### config.mk
export PLATFORM = asap7
export DESIGN_NAME = arith_trunci_buf_flat
export DESIGN_NICKNAME = d
export VERILOG_FILES = /design/src/rtl/arith_trunci_buf_if.sv /design/src/rtl/arith_trunci_buf.sv /design/src/flat_wrapper.sv
export SDC_FILE = /design/constraint.sdc
export NUM_CORES = 1
export LEC_CHECK = 0
export BUFFER_PORTS_ARGS = -buffer_cell BUFx2_ASAP7_75t_R
export CORE_ASPECT_RATIO = 0.8
export CORE_MARGIN = 2
export CORE_UTILIZATION = 40
export CORNER = TC
export CTS_BUF_LIST = BUFx8_ASAP7_75t_R
export DETAILED_ROUTE_END_ITERATION = 6
export REMOVE_ABC_BUFFERS = 1
export SKIP_CTS_REPAIR_TIMING = 1
export SLEW_MARGIN = 20
export SYNTH_ARGS = -nofsm -noshare
export SYNTH_HDL_FRONTEND = slang
export SYNTH_SLANG_ARGS = --single-unit
### constraint.sdc
# times in ps, capacitances in fF
create_clock -name clk -period 300 [get_ports clk]
set_input_delay 45 -clock clk [delete_from_list [all_inputs] [get_ports clk]]
set_output_delay 45 -clock clk [all_outputs]
set_load 2 [all_outputs]
### src/rtl/arith_trunci_buf_if.sv
// Operand/result handshake bundle for the truncating elastic buffer.
// The master side drives operands and result_ready; the slave side is the buffer.
interface arith_trunci_buf_if #(
  parameter int IN_WIDTH  = 32,
  parameter int OUT_WIDTH = 16
);
  logic                 a_valid;
  logic                 a_ready;
  logic [IN_WIDTH-1:0]  a_data;
  logic                 result_valid;
  logic                 result_ready;
  logic [OUT_WIDTH-1:0] result_data;
  logic                 result_lossy;

  modport master (
    output a_valid, output a_data, input a_ready,
    input result_valid, input result_data, input result_lossy, output result_ready
  );

  modport slave (
    input a_valid, input a_data, output a_ready,
    output result_valid, output result_data, output result_lossy, input result_ready
  );
endinterface

### src/rtl/arith_trunci_buf.sv
// Integer narrowing stage: keeps the low OUT_WIDTH bits of each operand in a
// registered 2-entry elastic buffer, flags lossy beats and counts them.
module arith_trunci_buf #(
  parameter int IN_WIDTH     = 32,
  parameter int OUT_WIDTH    = 16,
  parameter int SIGNED_CHECK = 0,
  parameter int CNT_WIDTH    = 8
) (
  input  logic                 clk,
  input  logic                 rst,
  arith_trunci_buf_if.slave    bus,
  input  logic                 lossy_clr,
  output logic [CNT_WIDTH-1:0] lossy_count
);
  generate
    if (OUT_WIDTH < 1 || OUT_WIDTH >= IN_WIDTH) begin : g_bad_width
      $error("arith_trunci_buf: OUT_WIDTH must satisfy 1 <= OUT_WIDTH < IN_WIDTH");
    end
  endgenerate

  localparam int DROP_WIDTH = IN_WIDTH - OUT_WIDTH;
  localparam logic [CNT_WIDTH-1:0] CNT_MAX = '1;
  localparam logic [CNT_WIDTH-1:0] CNT_ONE = CNT_WIDTH'(1);

  logic [DROP_WIDTH-1:0] upper_bits;
  logic                  in_lossy;
  logic [OUT_WIDTH-1:0]  data_q [2];
  logic [1:0]            lossy_q;
  logic                  wr_ptr;
  logic                  rd_ptr;
  logic [1:0]            occ;
  logic [1:0]            occ_next;
  logic                  a_ready_q;
  logic                  result_valid;
  logic                  accept;
  logic                  emit;

  assign upper_bits = bus.a_data[IN_WIDTH-1:OUT_WIDTH];

  // A signed value survives narrowing only if the dropped bits replicate the new sign bit.
  generate
    if (SIGNED_CHECK != 0) begin : g_signed
      assign in_lossy = (upper_bits != {DROP_WIDTH{bus.a_data[OUT_WIDTH-1]}});
    end else begin : g_unsigned
      assign in_lossy = |upper_bits;
    end
  endgenerate

  assign result_valid = (occ != 2'd0);
  assign accept       = bus.a_valid && a_ready_q;
  assign emit         = result_valid && bus.result_ready;

  always_comb begin
    occ_next = occ;
    case ({accept, emit})
      2'b10:   occ_next = occ + 2'd1;
      2'b01:   occ_next = occ - 2'd1;
      default: occ_next = occ;
    endcase
  end

  // a_ready looks only at the next occupancy, so result_ready never reaches it combinationally.
  always_ff @(posedge clk) begin
    if (rst) begin
      occ       <= 2'd0;
      wr_ptr    <= 1'b0;
      rd_ptr    <= 1'b0;
      a_ready_q <= 1'b0;
    end else begin
      occ       <= occ_next;
      a_ready_q <= (occ_next != 2'd2);
      if (accept) wr_ptr <= ~wr_ptr;
      if (emit)   rd_ptr <= ~rd_ptr;
    end
  end

  always_ff @(posedge clk) begin
    if (accept) begin
      data_q[wr_ptr]  <= bus.a_data[OUT_WIDTH-1:0];
      lossy_q[wr_ptr] <= in_lossy;
    end
  end

  // A clear that lands on a lossy accept restarts at one so that event is kept.
  always_ff @(posedge clk) begin
    if (rst) begin
      lossy_count <= '0;
    end else if (lossy_clr) begin
      lossy_count <= (accept && in_lossy) ? CNT_ONE : '0;
    end else if (accept && in_lossy && lossy_count != CNT_MAX) begin
      lossy_count <= lossy_count + CNT_ONE;
    end
  end

  assign bus.a_ready      = a_ready_q;
  assign bus.result_valid = result_valid;
  assign bus.result_data  = data_q[rd_ptr];
  assign bus.result_lossy = lossy_q[rd_ptr];
endmodule

### src/flat_wrapper.sv
// flat-port wrapper written by rule: the top's interface ports become plain ports
module arith_trunci_buf_flat 
#(
  parameter int IN_WIDTH     = 32,
  parameter int OUT_WIDTH    = 16,
  parameter int SIGNED_CHECK = 0,
  parameter int CNT_WIDTH    = 8
)
  (clk, rst, lossy_clr, lossy_count, bus_a_valid, bus_a_data, bus_a_ready, bus_result_valid, bus_result_data, bus_result_lossy, bus_result_ready);
  arith_trunci_buf_if #(.IN_WIDTH(IN_WIDTH), .OUT_WIDTH(OUT_WIDTH)) bus_i ();
  input  logic clk;
  input  logic rst;
  input  logic lossy_clr;
  output logic [CNT_WIDTH-1:0] lossy_count;
  input wire logic [$bits(bus_i.a_valid)-1:0] bus_a_valid;
  input wire logic [$bits(bus_i.a_data)-1:0] bus_a_data;
  output wire logic [$bits(bus_i.a_ready)-1:0] bus_a_ready;
  output wire logic [$bits(bus_i.result_valid)-1:0] bus_result_valid;
  output wire logic [$bits(bus_i.result_data)-1:0] bus_result_data;
  output wire logic [$bits(bus_i.result_lossy)-1:0] bus_result_lossy;
  input wire logic [$bits(bus_i.result_ready)-1:0] bus_result_ready;
  assign bus_i.a_valid = bus_a_valid;
  assign bus_i.a_data = bus_a_data;
  assign bus_a_ready = bus_i.a_ready;
  assign bus_result_valid = bus_i.result_valid;
  assign bus_result_data = bus_i.result_data;
  assign bus_result_lossy = bus_i.result_lossy;
  assign bus_i.result_ready = bus_result_ready;
  arith_trunci_buf #(.IN_WIDTH(IN_WIDTH), .OUT_WIDTH(OUT_WIDTH), .SIGNED_CHECK(SIGNED_CHECK), .CNT_WIDTH(CNT_WIDTH)) u_core (.clk(clk), .rst(rst), .bus(bus_i), .lossy_clr(lossy_clr), .lossy_count(lossy_count));
endmodule
# ---- After elaboration in Yosys (flattened, before gate mapping)
# Memory sizes are Yosys's and may differ from the RTL's. A register that Yosys moved wholly into a read port is not among the register bits.
# Index checks and enable logic that the tools add are counted.
dict set report totals {
  ff_bits 15
  latchBits 0
  ramBits 32
  rom_bits 0
  inputBits 37
  out_inout_bits 27
  wordCells 40
  memories 1
}
dict set report classes {
  addsub 3
  n_mul 0
  div 0
  order_cmp 3
  eq_ne 4
  n_shift 0
  mux 13
  bitwise 2
  n_reduce_logical 8
}
# memory words word_bits read_ports rd_clocked_by_memory_dff write_ports line_no
set memory_table {}
lappend memory_table {u_core.data_q 2 16 1 1 1 arith_trunci_buf.sv:27} ;# logic [OUT_WIDTH-1:0] data_q [2];
# cell n
set ops {}
lappend ops {{$mux W8} 2}
lappend ops {{$reduce_or A16 Y1} 1}
lappend ops {{$add A8 B1 Y8 const B} 1}
lappend ops {{$mux W1} 8}
lappend ops {{$ne A8 B8 Y1 const B} 1}
lappend ops {{$logic_and A1 B1 Y1} 5}
lappend ops {{$lt A1 B2 Y1 const B} 2}
lappend ops {{$pmux W2 S2} 1}
lappend ops {{$reduce_bool A2 Y1} 2}
lappend ops {{$add A2 B1 Y2 const B} 1}
lappend ops {{$bwmux W2} 1}
lappend ops {{$eq A2 B1 Y1 const B} 1}
lappend ops {{$eq A2 B2 Y1 const B} 1}
lappend ops {{$ne A2 B2 Y1 const B} 1}
lappend ops {{$not A1 Y1} 2}
lappend ops {{$sub A2 B1 Y2 const B} 1}
lappend ops {{$demux W1 S1} 1}
lappend ops {{$ge A1 B1 Y1 const B} 1}

# ---- Depth between registers and ports, before layout
# Gate-level depths: netlist of run 1.
dict set report depth {
  depth_word 5
  ltp_mapped 6
  depth_no_buf 5
}

# ---- Worst setup path after synthesis of run 1
# OpenSTA, ideal clock, no wires.
dict set report synth_path {
  kind {register to register}
  startpoint {register u_core.lossy_count[0]}
  endpoint {register u_core.lossy_count[4]}
  arrival_time_ps 256.6
  path_slack_ps 37.7
  path_stages_with_launch 6
  n_path_buf 0
  period_less_slack_ps 262.3
  cell_sequence {DFFHQNx1 > OR3x1 > OR4x2 > OR3x2 > AND5x1 > OA21x2}
}
dict set report synth_via {
  elab_chain_cells 3
}
# item line_no
set synth_rtl {}
lappend synth_rtl {{start, declared} arith_trunci_buf.sv:13} ;# output logic [CNT_WIDTH-1:0] lossy_count
lappend synth_rtl {{start signal, assigned} arith_trunci_buf.sv:89} ;# lossy_count <= (accept && in_lossy) ? CNT_ONE : '0;
lappend synth_rtl {{start signal, assigned} arith_trunci_buf.sv:91} ;# lossy_count <= lossy_count + CNT_ONE;
lappend synth_rtl {{$add A8 B1 Y8 / $ne A8 B8 Y1 (equally long branches)} {arith_trunci_buf.sv:91, arith_trunci_buf.sv:90}}
lappend synth_rtl {{$mux W8 / $logic_and A1 B1 Y1 (equally long branches)} arith_trunci_buf.sv:90} ;# end else if (accept && in_lossy && lossy_count != CNT_MAX) begin
lappend synth_rtl {{$mux W8 / $reduce_bool A2 Y1 (equally long branches)} --}
# Several ways; a longest one is shown, not always the timed one. The select of a mux whose other input is x is not followed.
# A chain may end at the register's enable or synchronous reset.

# ---- Worst setup path in the final report of run 1
# Same ends and word-level chain as after synthesis.

==> results.md, run 1 <==
* GRT Total Usage at between 4 and 5%
* M3 Use GR at under 10%
* Util after Layout at 50.1%
* Number of global-route vias before repair at approximately 2000
* Die boundary width at 14.1 µm
* Netlist cell types at 25
* Worst skew pair latency at 49 ps
* Worst Max-Slew Pin Slew at about 120 ps
* Final worst-path cycle share at 93.2%
* Post-synthesis sequential area ratio at ~43%
* # H-tree levels at 2
* 1st-pass router iterations at 4
* DRC Markers at 0
* Total grt overflow at 0
* DRC marker count from the first detailed-route iteration at 30
* Post-synthesis instance area at 32.8 µm²
* Critical path endpoint category: flip-flop
* Data required, critical path at roughly 340 ps
* First-pass GRT wire length at about 1000 µm
* ANT cells at 0
* ANT nets after route at 0
* Grt M2 use at 10.2%
* M4 GRT Util at 2.05%
* Worst Hold Class: in2reg
* Height of the die at approximately 12 µm
* RSZ-0062 raised after global routing: false
* Number of port buffers at 63
* Post-Layout Cell Count at 379
* HPWL after DPL at 487 µm
* Synth warnings at 1
* Final Setup Violations at 0
* Fmax at 3580 MHz
* Avg Inst Size Synth at ~0.13 µm²
* Seq cells post-synth at 48
* VDD IR max at ~4.4 mV
* Startpoint types: flip-flop
* Row Count at 29
* Io pins at 64
* Fin crit period at 280 ps
* Power per cell area at roughly 14000 nW/µm²
* Leak at 33.3 nW
* Vias/cell at 5.91
* Busiest grt layer: M2
* Outcome: complete, no violations
* WL per Instance at 1.69 µm
* Mapped Cells at 260
* Slew headroom at 61.5%
* Post-Route Skew at around 2.6 ps
* Routability cong. at between 0.5 and 0.6
* Final #Nets at approximately 360
* Area of the core at 78.6 µm²
* DIE AREA at about 170 µm²
* Synthesis-to-finish area growth at 20.2%
* Largest net degree at the start of global routing at 34
* Critical Setup Path Class: reg2reg
* Clk slew on worst S/H paths at approximately 18 ps
* Drt total wl at ~640 µm
* CTS Sinks at 48
* Pre-CTS setup slack at 24.0 ps
* CTS tree: done
* DR vias at around 2200
* Placed insts at roughly 370
* Initial Util at 41.7%
* Final Hold Vio Count at 0
* Num CTS Buffers at 5
* CTS max path bufs at 2
* Worst endpoint data arrival time at 324 ps
* Layout cell share with drive strength beyond 1 at 41.1%
* Worst Slack Setup Final at 20.3 ps
* Worst-path fanout max at 5
* Setup_tns at 0 ps
* Final-report max-slew violation count at 0
* Clk root buf: BUFx8
* Max-cap violations at 0
[through the flow]
| step | hold slack [ps] | instance area (µm²) | power (mW) |
|---|---|---|---|
| after CTS | 13.7 | 39.4 | 0.545 |
| after global placement | 65.5 | 38.4 | 0.425 |
| final | 13.8 | 39.4 | 0.540 |
| after global routing | 13.2 | 39.4 | 0.560 |
| after detailed placement | 65.3 | 38.4 | 0.426 |
| after floorplan | 40.7 | 31.9 | 0.382 |
[cell usage after synthesis, drive strengths merged]
| library cell | instances | area [µm²] |
|---|---|---|
| NOR3 | 1 | 0.160 |
| AND5 | 1 | 0.117 |
| OR2 | 2 | 0.175 |
| AND2 | 21 | 1.84 |
| BUF | 12 | 0.875 |
| DFFHQN | 48 | 14.0 |
| AOI211 | 1 | 0.175 |
| OAI21 | 2 | 0.233 |
| NOR2 | 21 | 1.84 |
| NAND2 | 22 | 1.92 |
| AO31 | 4 | 0.933 |
| AOI21 | 2 | 0.233 |
| AO21 | 33 | 2.89 |
| AND4 | 1 | 0.102 |
| OA211 | 3 | 0.350 |
| OA21 | 22 | 2.25 |
| XNOR2 | 4 | 0.642 |
| OA31 | 1 | 0.219 |
| AND3 | 8 | 0.700 |
| OR4 | 9 | 0.933 |
| INV | 34 | 1.50 |
| OR3 | 8 | 0.714 |
[registers in the layout, indices dropped and copies added, names as in the netlist, named ones only]
signal / count
u_core.lossy_q: 2
u_core.wr_ptr: 1
u_core.rd_ptr: 1
u_core.occ: 2
u_core.lossy_count: 8
u_core.data_q: 32
u_core.bus.a_ready: 1
[report_power, final]
| group | total, mW | leakage [nW] | switching, mW | internal, mW |
|---|---|---|---|---|
| Clock | 0.123 | 1.35 | 0.0630 | 0.0598 |
| Sequential | 0.259 | 10.9 | 0.0179 | 0.241 |
| Combinational | 0.158 | 21.1 | 0.0710 | 0.0866 |
| Total | 0.540 | 33.3 | 0.152 | 0.388 |
[path summary, 6_finish.rpt]
kind	start	slack (ps)	cells after the start	to
max	u_core.lossy_count[0]$_SDFFE_PP0P_	20	5	u_core.lossy_count[4]$_SDFFE_PP0P_
min	lossy_clr	14	2	u_core.lossy_count[7]$_SDFFE_PP0P_
max reg2reg	u_core.lossy_count[0]$_SDFFE_PP0P_	20	5	u_core.lossy_count[4]$_SDFFE_PP0P_
min reg2reg	u_core.data_q[1][5]$_DFFE_PP_	66	2	u_core.data_q[1][5]$_DFFE_PP_
[routing by layer]
metal  part of all wire, %  wire [µm]
M2                      42        267
M3                      44        279
M4                     7.2         46
M5                     7.3         47
M6                       0          0
M7                       0          0
[worst max-delay path: stages (launching register included)]
cell      delay [ps]
DFFHQNx1          68
OR3x1             45
OR4x2             58
OR3x2             50
AND5x1            31
OA21x2            23
[cell type report]
cell class | instances | area (µm²)
sequential | 48 | 14.0
fill | 451 | 39.2
inverter | 34 | 1.50
multi-input combinational | 166 | 16.4
timing repair buffer | 65 | 4.77
clock buffer | 5 | 0.875
clock inverter | 3 | 0.175
tap | 58 | 1.69
[logic make-up after synthesis]
logic type	share of synthesized area, %
AOI/OAI and AO/OA	22.2
buffers and inverters	7.25
DFF	42.7
xor gates and xnor gates	1.96
and+or+nand+nor	25.9
[cells in the final DEF (no fill, tap or decap), drive strengths merged]
master / synthesis / layout
AND2: 21 / 21
AND3: 8 / 8
AND4: 1 / 1
AND5: 1 / 1
AO21: 33 / 33
AO31: 4 / 4
AOI21: 2 / 2
AOI211: 1 / 1
BUF: 12 / 70
DFFHQN: 48 / 48
INV: 34 / 37
NAND2: 22 / 22
NOR2: 21 / 21
NOR3: 1 / 1
OA21: 22 / 22
OA211: 3 / 3
OA31: 1 / 1
OAI21: 2 / 2
OR2: 2 / 2
OR3: 8 / 8
OR4: 9 / 9
XNOR2: 4 / 4
Power figures use the tool's default switching activity.
==> run 2, diff against run 1 <==
--- a/config.mk
+++ b/config.mk
@@ -6,12 +6,15 @@
 export NUM_CORES = 1
 export LEC_CHECK = 0
 export BUFFER_PORTS_ARGS = -buffer_cell BUFx2_ASAP7_75t_R
+export CELL_PAD_IN_SITES_DETAIL_PLACEMENT = 0
+export CELL_PAD_IN_SITES_GLOBAL_PLACEMENT = 1
 export CORE_ASPECT_RATIO = 0.8
 export CORE_MARGIN = 2
 export CORE_UTILIZATION = 40
 export CORNER = TC
 export CTS_BUF_LIST = BUFx8_ASAP7_75t_R
 export DETAILED_ROUTE_END_ITERATION = 6
+export PLACE_DENSITY_LB_ADDON = 0.1
 export REMOVE_ABC_BUFFERS = 1
 export SKIP_CTS_REPAIR_TIMING = 1
 export SLEW_MARGIN = 20
==> results.md, run 2 (synthesized netlist as in run 1, its figures left out) <==
* Worst-path fanout max at 5 (unchanged)
* Final Setup Violations at 0 (unchanged)
* R2r worst-path depth at 5 (unchanged)
* Most frequent cells in the layout: 63 x BUFx2, 48 x DFFHQNx1, 33 x INVx1, 33 x AO21x1 (was 63 x BUFx2, 48 x DFFHQNx1, 34 x INVx1, 33 x AO21x1)
* Total grt overflow at 0 (unchanged)
* Worst Hold Class: in2reg (unchanged)
* Worst Max-Slew Pin Slew at 130 ps (was 123 ps)
* # H-tree levels at 2 (unchanged)
* Post-Route Skew at 3.04 ps (was 2.62 ps)
* ANT cells at 0 (unchanged)
* CTS tree: done (unchanged)
* Biggest register: u_core.data_q (unchanged)
* Outcome: complete, no violations (unchanged)
* Fin crit period at 272 ps (was 280 ps)
* Final worst-path cycle share at 90.6% (was 93.2%)
* Worst skew pair latency at 49 ps (about the same)
* Worst r2r src: u_core.lossy_count[1]$_SDFFE_PP0P_ (was u_core.lossy_count[0]$_SDFFE_PP0P_)
* 1st-pass router iterations at 3 (was 4)
* Io pins at 64 (unchanged)
* Clk slew on worst S/H paths at 18 ps (about the same)
* Max reg flops at 32 (unchanged)
* Critical path endpoint category: flip-flop (unchanged)
* Synthesis-to-finish area growth at 20.4% (was 20.2%)
* HPWL after DPL at 490 µm (was 487 µm)
* Startpoint types: flip-flop (unchanged)
* RR Endpoint: u_core.lossy_count[4]$_SDFFE_PP0P_ (unchanged)
* DRC Markers at 0 (unchanged)
* Num CTS Buffers at 5 (unchanged)
* Final Hold Vio Count at 0 (unchanged)
* Largest net degree at the start of global routing at 34 (unchanged)
* Number of global-route vias before repair at 2194 (was 2061)
* Multi-input gate area at 16.4 µm² (unchanged)
* CTS max path bufs at 2 (unchanged)
* Initial Util at 41.7% (unchanged)
* First-pass GRT wire length at 1050 µm (was 1020 µm)
* Layout cell share with drive strength beyond 1 at 41.4% (was 41.1%)
* Commonest non-fill, non-tap cell in the layout: BUFx2 (unchanged)
* Post-Layout Cell Count at 379 (unchanged)
* Hold Crit Start: lossy_clr (unchanged)
* Routability cong. at 0.520 (was 0.538)
* Row Count at 29 (unchanged)
* ANT nets after route at 0 (unchanged)
* Area of the core at 78.6 µm² (unchanged)
* Largest stage delay on the critical path at 64 ps (was 68 ps)
* Max-cap violations at 0 (unchanged)
* RSZ-0062 raised after global routing: false (unchanged)
* Worst path cell trace: OR3x1, OR4x2, OR3x2, AND5x1, OA21x2 (unchanged)
* WHS Path Cells at 2 (unchanged)
* Setup_tns at 0 ps (unchanged)
* Leak at 33.5 nW (was 33.3 nW)
* GRT Total Usage at 4.71% (was 4.56%)
* Critical Setup Path Class: reg2reg (unchanged)
* Biggest regs: u_core.data_q: 32 flops, u_core.lossy_count: 8 flops (unchanged)
* Vias/cell at 5.94 (was 5.91)
* CP max-delay cell: DFFHQNx1 (unchanged)
* FF+latch area at 14.0 µm² (unchanged)
* Number of cells on the critical path at 5 (unchanged)
* DRC marker count from the first detailed-route iteration at 45 (was 30)
* WL per Instance at 1.71 µm (was 1.69 µm)
* Hold Path End: u_core.lossy_count[7]$_SDFFE_PP0P_ (unchanged)
* Register-to-Register Setup Slack at 28 ps (was 20 ps)
* Die boundary width at 14.1 µm (unchanged)
* CTS Sinks at 48 (unchanged)
* Final-report max-slew violation count at 0 (unchanged)
* WP buf/inv at 0 (unchanged)
* DIE AREA at 171 µm² (unchanged)
* Drt total wl at 647 µm (was 641 µm)
* VDD IR max at 4.37 mV (was 4.44 mV)
* Number of port buffers at 63 (unchanged)
* # fillers at 456 (was 451)
* DR vias at 2250 (was 2238)
* Data required, critical path at 345 ps (about the same)
* Power per cell area at 13700 nW/µm² (about the same)
* Placed insts at 372 (was 371)
* Delay-heaviest family, CP: simple AND/OR/NAND/NOR gates (unchanged)
* Slew headroom at 59.3% (was 61.5%)
* Clk root buf: BUFx8 (unchanged)
* Final #Nets at 358 (was 357)
* Fmax at 3680 MHz (was 3580 MHz)
* Worst endpoint data arrival time at 317 ps (was 324 ps)
* Height of the die at 12.1 µm (unchanged)
[run 2: cell types whose count changed in the layout (fill, tap and decap cells not counted), sizes merged]
cell / before / now
BUF: 70 / 71
INV: 37 / 36
[run 2: layout make-up]
type                       count  area share [%]
multi-input combinational    166            41.6
sequential                    48            35.5
timing repair buffer          66            12.3
tap                           58            4.28
inverter                      34            3.80
clock buffer                   5            2.22
clock inverter                 2           0.369
[run 2: power breakdown]
part           switching (mW)  total (mW)  internal, mW
Clock                  0.0620       0.122        0.0598
Sequential             0.0179       0.259         0.241
Combinational          0.0713       0.158        0.0869
[run 2: how the worst max path moves through the flow]
stage	start	endpoint
5_1_grt	flip-flop	bus_result_data[8]
4_1_cts	u_core.lossy_count[1]$_SDFFE_PP0P_	u_core.lossy_count[4]$_SDFFE_PP0P_
3_3_place_gp	u_core.lossy_count[1]$_SDFFE_PP0P_	u_core.lossy_count[4]$_SDFFE_PP0P_
2_1_floorplan	u_core.bus.a_ready$_SDFF_PP0_	u_core.lossy_q[0]$_DFFE_PP_
3_5_place_dp	u_core.lossy_count[1]$_SDFFE_PP0P_	u_core.lossy_count[4]$_SDFFE_PP0P_
6_report	u_core.lossy_count[1]$_SDFFE_PP0P_	u_core.lossy_count[4]$_SDFFE_PP0P_
[run 2: routing by layer]
layer,part of all wire (%),vias to the layer above,routed length (µm),global-route usage (%)
M7,0,-,0,0
M1,-,971,-,-
M4,13,29,81,3.50
M2,45,1154,290,10.6
M6,0,0,0,0
M5,4.6,0,30,1.65
M3,38,96,245,7.63
[run 2: stage by stage]
step                instance area, µm²  worst slack [ps]  util [%]  hold slack, ps  power, mW
detailed placement                38.5              28.1      48.9            64.4      0.427
floorplan                         31.9              34.0         -            40.7      0.382
global route                      39.5              20.9      50.2            10.9      0.560
finish                            39.5              28.1      50.2            10.2      0.539
global placement                  38.5              31.6      48.9            64.2      0.426
CTS                               39.5              29.2      50.2            9.91      0.545
==> run 3, diff against run 2 <==
--- a/config.mk
+++ b/config.mk
@@ -6,11 +6,11 @@
 export NUM_CORES = 1
 export LEC_CHECK = 0
 export BUFFER_PORTS_ARGS = -buffer_cell BUFx2_ASAP7_75t_R
-export CELL_PAD_IN_SITES_DETAIL_PLACEMENT = 0
-export CELL_PAD_IN_SITES_GLOBAL_PLACEMENT = 1
+export CELL_PAD_IN_SITES_DETAIL_PLACEMENT = 1
+export CELL_PAD_IN_SITES_GLOBAL_PLACEMENT = 2
 export CORE_ASPECT_RATIO = 0.8
 export CORE_MARGIN = 2
-export CORE_UTILIZATION = 40
+export CORE_UTILIZATION = 35
 export CORNER = TC
 export CTS_BUF_LIST = BUFx8_ASAP7_75t_R
 export DETAILED_ROUTE_END_ITERATION = 6
==> results.md, run 3 (synthesized netlist as in run 1, its figures left out) <==
* Routability cong. at 0.540 (was 0.520)
* Num CTS Buffers at 5 (unchanged)
* Final worst-path cycle share at 90.1% (was 90.6%)
* Height of the die at 12.7 µm (was 12.1 µm)
* DRC marker count from the first detailed-route iteration at 20 (was 45)
* R2r worst-path depth at 5 (unchanged)
* Io pins at 64 (unchanged)
* Data required, critical path at 347 ps (was 345 ps)
* WL per Instance at 1.76 µm (was 1.71 µm)
* Fin crit period at 270 ps (was 272 ps)
* Comb power frac at 29.3% (about the same)
* Worst skew pair latency at 48 ps (was 49 ps)
* Initial Util at 36.5% (was 41.7%)
* HPWL after DPL at 524 µm (was 490 µm)
* Placed insts at 377 (was 372)
* Worst r2r src: u_core.lossy_count[1]$_SDFFE_PP0P_ (unchanged)
* First-pass GRT wire length at 1070 µm (was 1050 µm)
* DR vias at 2300 (was 2250)
* Row Count at 31 (was 29)
* Clk slew on worst S/H paths at 18 ps (about the same)
* CTS Sinks at 48 (unchanged)
* Vias/cell at 5.97 (was 5.94)
* Int Power at 389 µW (was 388 µW)
* Placed cell area at 38.7 µm² (was 38.5 µm²)
* Max reg flops at 32 (unchanged)
* Post-Layout Cell Count at 385 (was 379)
* Number of global-route vias before repair at 2233 (was 2194)
* Commonest non-fill, non-tap cell in the layout: BUFx2 (unchanged)
* # fillers at 616 (was 456)
* Drt total wl at 676 µm (was 647 µm)
* Leak at 33.7 nW (was 33.5 nW)
* Critical path startpoint: u_core.lossy_count[1]$_SDFFE_PP0P_ (unchanged)
* Util after Layout at 44.2% (was 50.2%)
* Clock Power Share at 22.9% (was 22.6%)
* Critical Setup Path Class: reg2reg (unchanged)
* Worst Hold Class: in2reg (unchanged)
* Synthesis-to-finish area growth at 21.2% (was 20.4%)
* GRT Total Usage at 4.33% (was 4.71%)
* CP endpoint: u_core.lossy_count[4]$_SDFFE_PP0P_ (unchanged)
* Most frequent cells in the layout: 63 x BUFx2, 48 x DFFHQNx1, 35 x INVx1, 33 x AO21x1 (was 63 x BUFx2, 48 x DFFHQNx1, 33 x INVx1, 33 x AO21x1)
* VDD IR max at 4.59 mV (was 4.37 mV)
* Register-to-Register Setup Slack at 30 ps (was 28 ps)
* Number of port buffers at 63 (unchanged)
* Power per cell area at 13700 nW/µm² (about the same)
* Largest net degree at the start of global routing at 34 (unchanged)
* Worst-path fanout max at 5 (unchanged)
* Biggest register: u_core.data_q (unchanged)
* Die boundary width at 14.8 µm (was 14.1 µm)
* Max-cap violations at 0 (unchanged)
* Area of the core at 89.9 µm² (was 78.6 µm²)
* Critical path endpoint category: flip-flop (unchanged)
* WL M4 at 40 µm (was 81 µm)
* Psw at 153 µW (was 151 µW)
* Outcome: complete, no violations (unchanged)
* # H-tree levels at 2 (unchanged)
* Fmax at 3700 MHz (was 3680 MHz)
* RSZ-0062 raised after global routing: false (unchanged)
* Total power at 543 µW (was 539 µW)
* Seq pwr share at 47.9% (was 48.1%)
* Biggest regs: u_core.data_q: 32 flops, u_core.lossy_count: 8 flops (unchanged)
* Startpoint types: flip-flop (unchanged)
* Worst Max-Slew Pin Slew at 124 ps (was 130 ps)
* ANT nets after route at 0 (unchanged)
* WL M3 at 293 µm (was 245 µm)
* Post-route cell area at 39.7 µm² (was 39.5 µm²)
* M2 WL at 291 µm (was 290 µm)
* ANT cells at 0 (unchanged)
* Setup_tns at 0 ps (unchanged)
* CTS max path bufs at 2 (unchanged)
* Final #Nets at 359 (was 358)
* Clk root buf: BUFx8 (unchanged)
* RR Endpoint: u_core.lossy_count[4]$_SDFFE_PP0P_ (unchanged)
* Final Hold Vio Count at 0 (unchanged)
* Worst endpoint data arrival time at 317 ps (about the same)
* Total grt overflow at 0 (unchanged)
* CTS tree: done (unchanged)
* Layout cell share with drive strength beyond 1 at 41.2% (was 41.4%)
* 1st-pass router iterations at 2 (was 3)
* Net Sw Frac at 28.3% (was 28.0%)
* DIE AREA at 188 µm² (was 171 µm²)
* Final-report max-slew violation count at 0 (unchanged)
* Final Setup Violations at 0 (unchanged)
* Hold_ws at 11.4 ps (was 10.2 ps)
* Slew headroom at 61.1% (was 59.3%)
* DRC Markers at 0 (unchanged)
* Worst Slack Setup Final at 29.8 ps (was 28.1 ps)
* Pre-CTS setup slack at 28.3 ps (was 28.1 ps)
* Post-Route Skew at 2.54 ps (was 3.04 ps)
* Top sig layer: M5 (unchanged)
[run 3: cell count changes in the layout (fill, tap and decap cells not counted)]
cell   previous run  this run
BUFx3             3         4
INVx1            33        35
INVx3             2         0
INVx5             0         1
[run 3: area by class of cell]
cell class / count / area (µm²) / area share [%]
Clock buffer: 5 / 0.875 / 2.20
Inverter: 34 / 1.50 / 3.78
Tap cell: 62 / 1.81 / 4.55
Clock inverter: 3 / 0.190 / 0.477
Sequential cell: 48 / 14.0 / 35.2
Timing Repair Buffer: 67 / 4.94 / 12.4
Multi-Input combinational cell: 166 / 16.4 / 41.3
[run 3: layer usage]
layer / vias to the layer above / global-route usage, %
M7: - / 0
M4: 56 / 1.96
M3: 87 / 8.01
M5: 0 / 2.16
M6: 0 / 0
M2: 1183 / 9.10
M1: 974 / -
[run 3: power by group through the flow]
| stage | Clock, mW | Sequential, mW | Combinational (mW) |
|---|---|---|---|
| 2_1_floorplan | 0 | 0.271 | 0.112 |
| 3_3_place_gp | 0 | 0.267 | 0.161 |
| 3_5_place_dp | 0 | 0.267 | 0.161 |
| 4_1_cts | 0.127 | 0.260 | 0.162 |
| 5_1_grt | 0.133 | 0.261 | 0.169 |
| 6_report | 0.124 | 0.260 | 0.159 |
[run 3: critical path: stages (launching register included)]
cell      delay, ps
DFFHQNx1         64
OR3x1            43
OR4x2            58
OR3x2            50
AND5x1           31
OA21x2           23
[run 3: worst min path at each step]
stage	startpoint	endpoint	slack, ps	cells past startpoint
6_report	lossy_clr	u_core.lossy_count[7]$_SDFFE_PP0P_	11	2
3_5_place_dp	lossy_clr	u_core.lossy_count[7]$_SDFFE_PP0P_	65	2
5_1_grt	lossy_clr	u_core.lossy_count[7]$_SDFFE_PP0P_	11	2
4_1_cts	lossy_clr	u_core.lossy_count[7]$_SDFFE_PP0P_	11	2
2_1_floorplan	lossy_clr	u_core.lossy_count[7]$_SDFFE_PP0P_	41	1
3_3_place_gp	lossy_clr	u_core.lossy_count[7]$_SDFFE_PP0P_	65	2
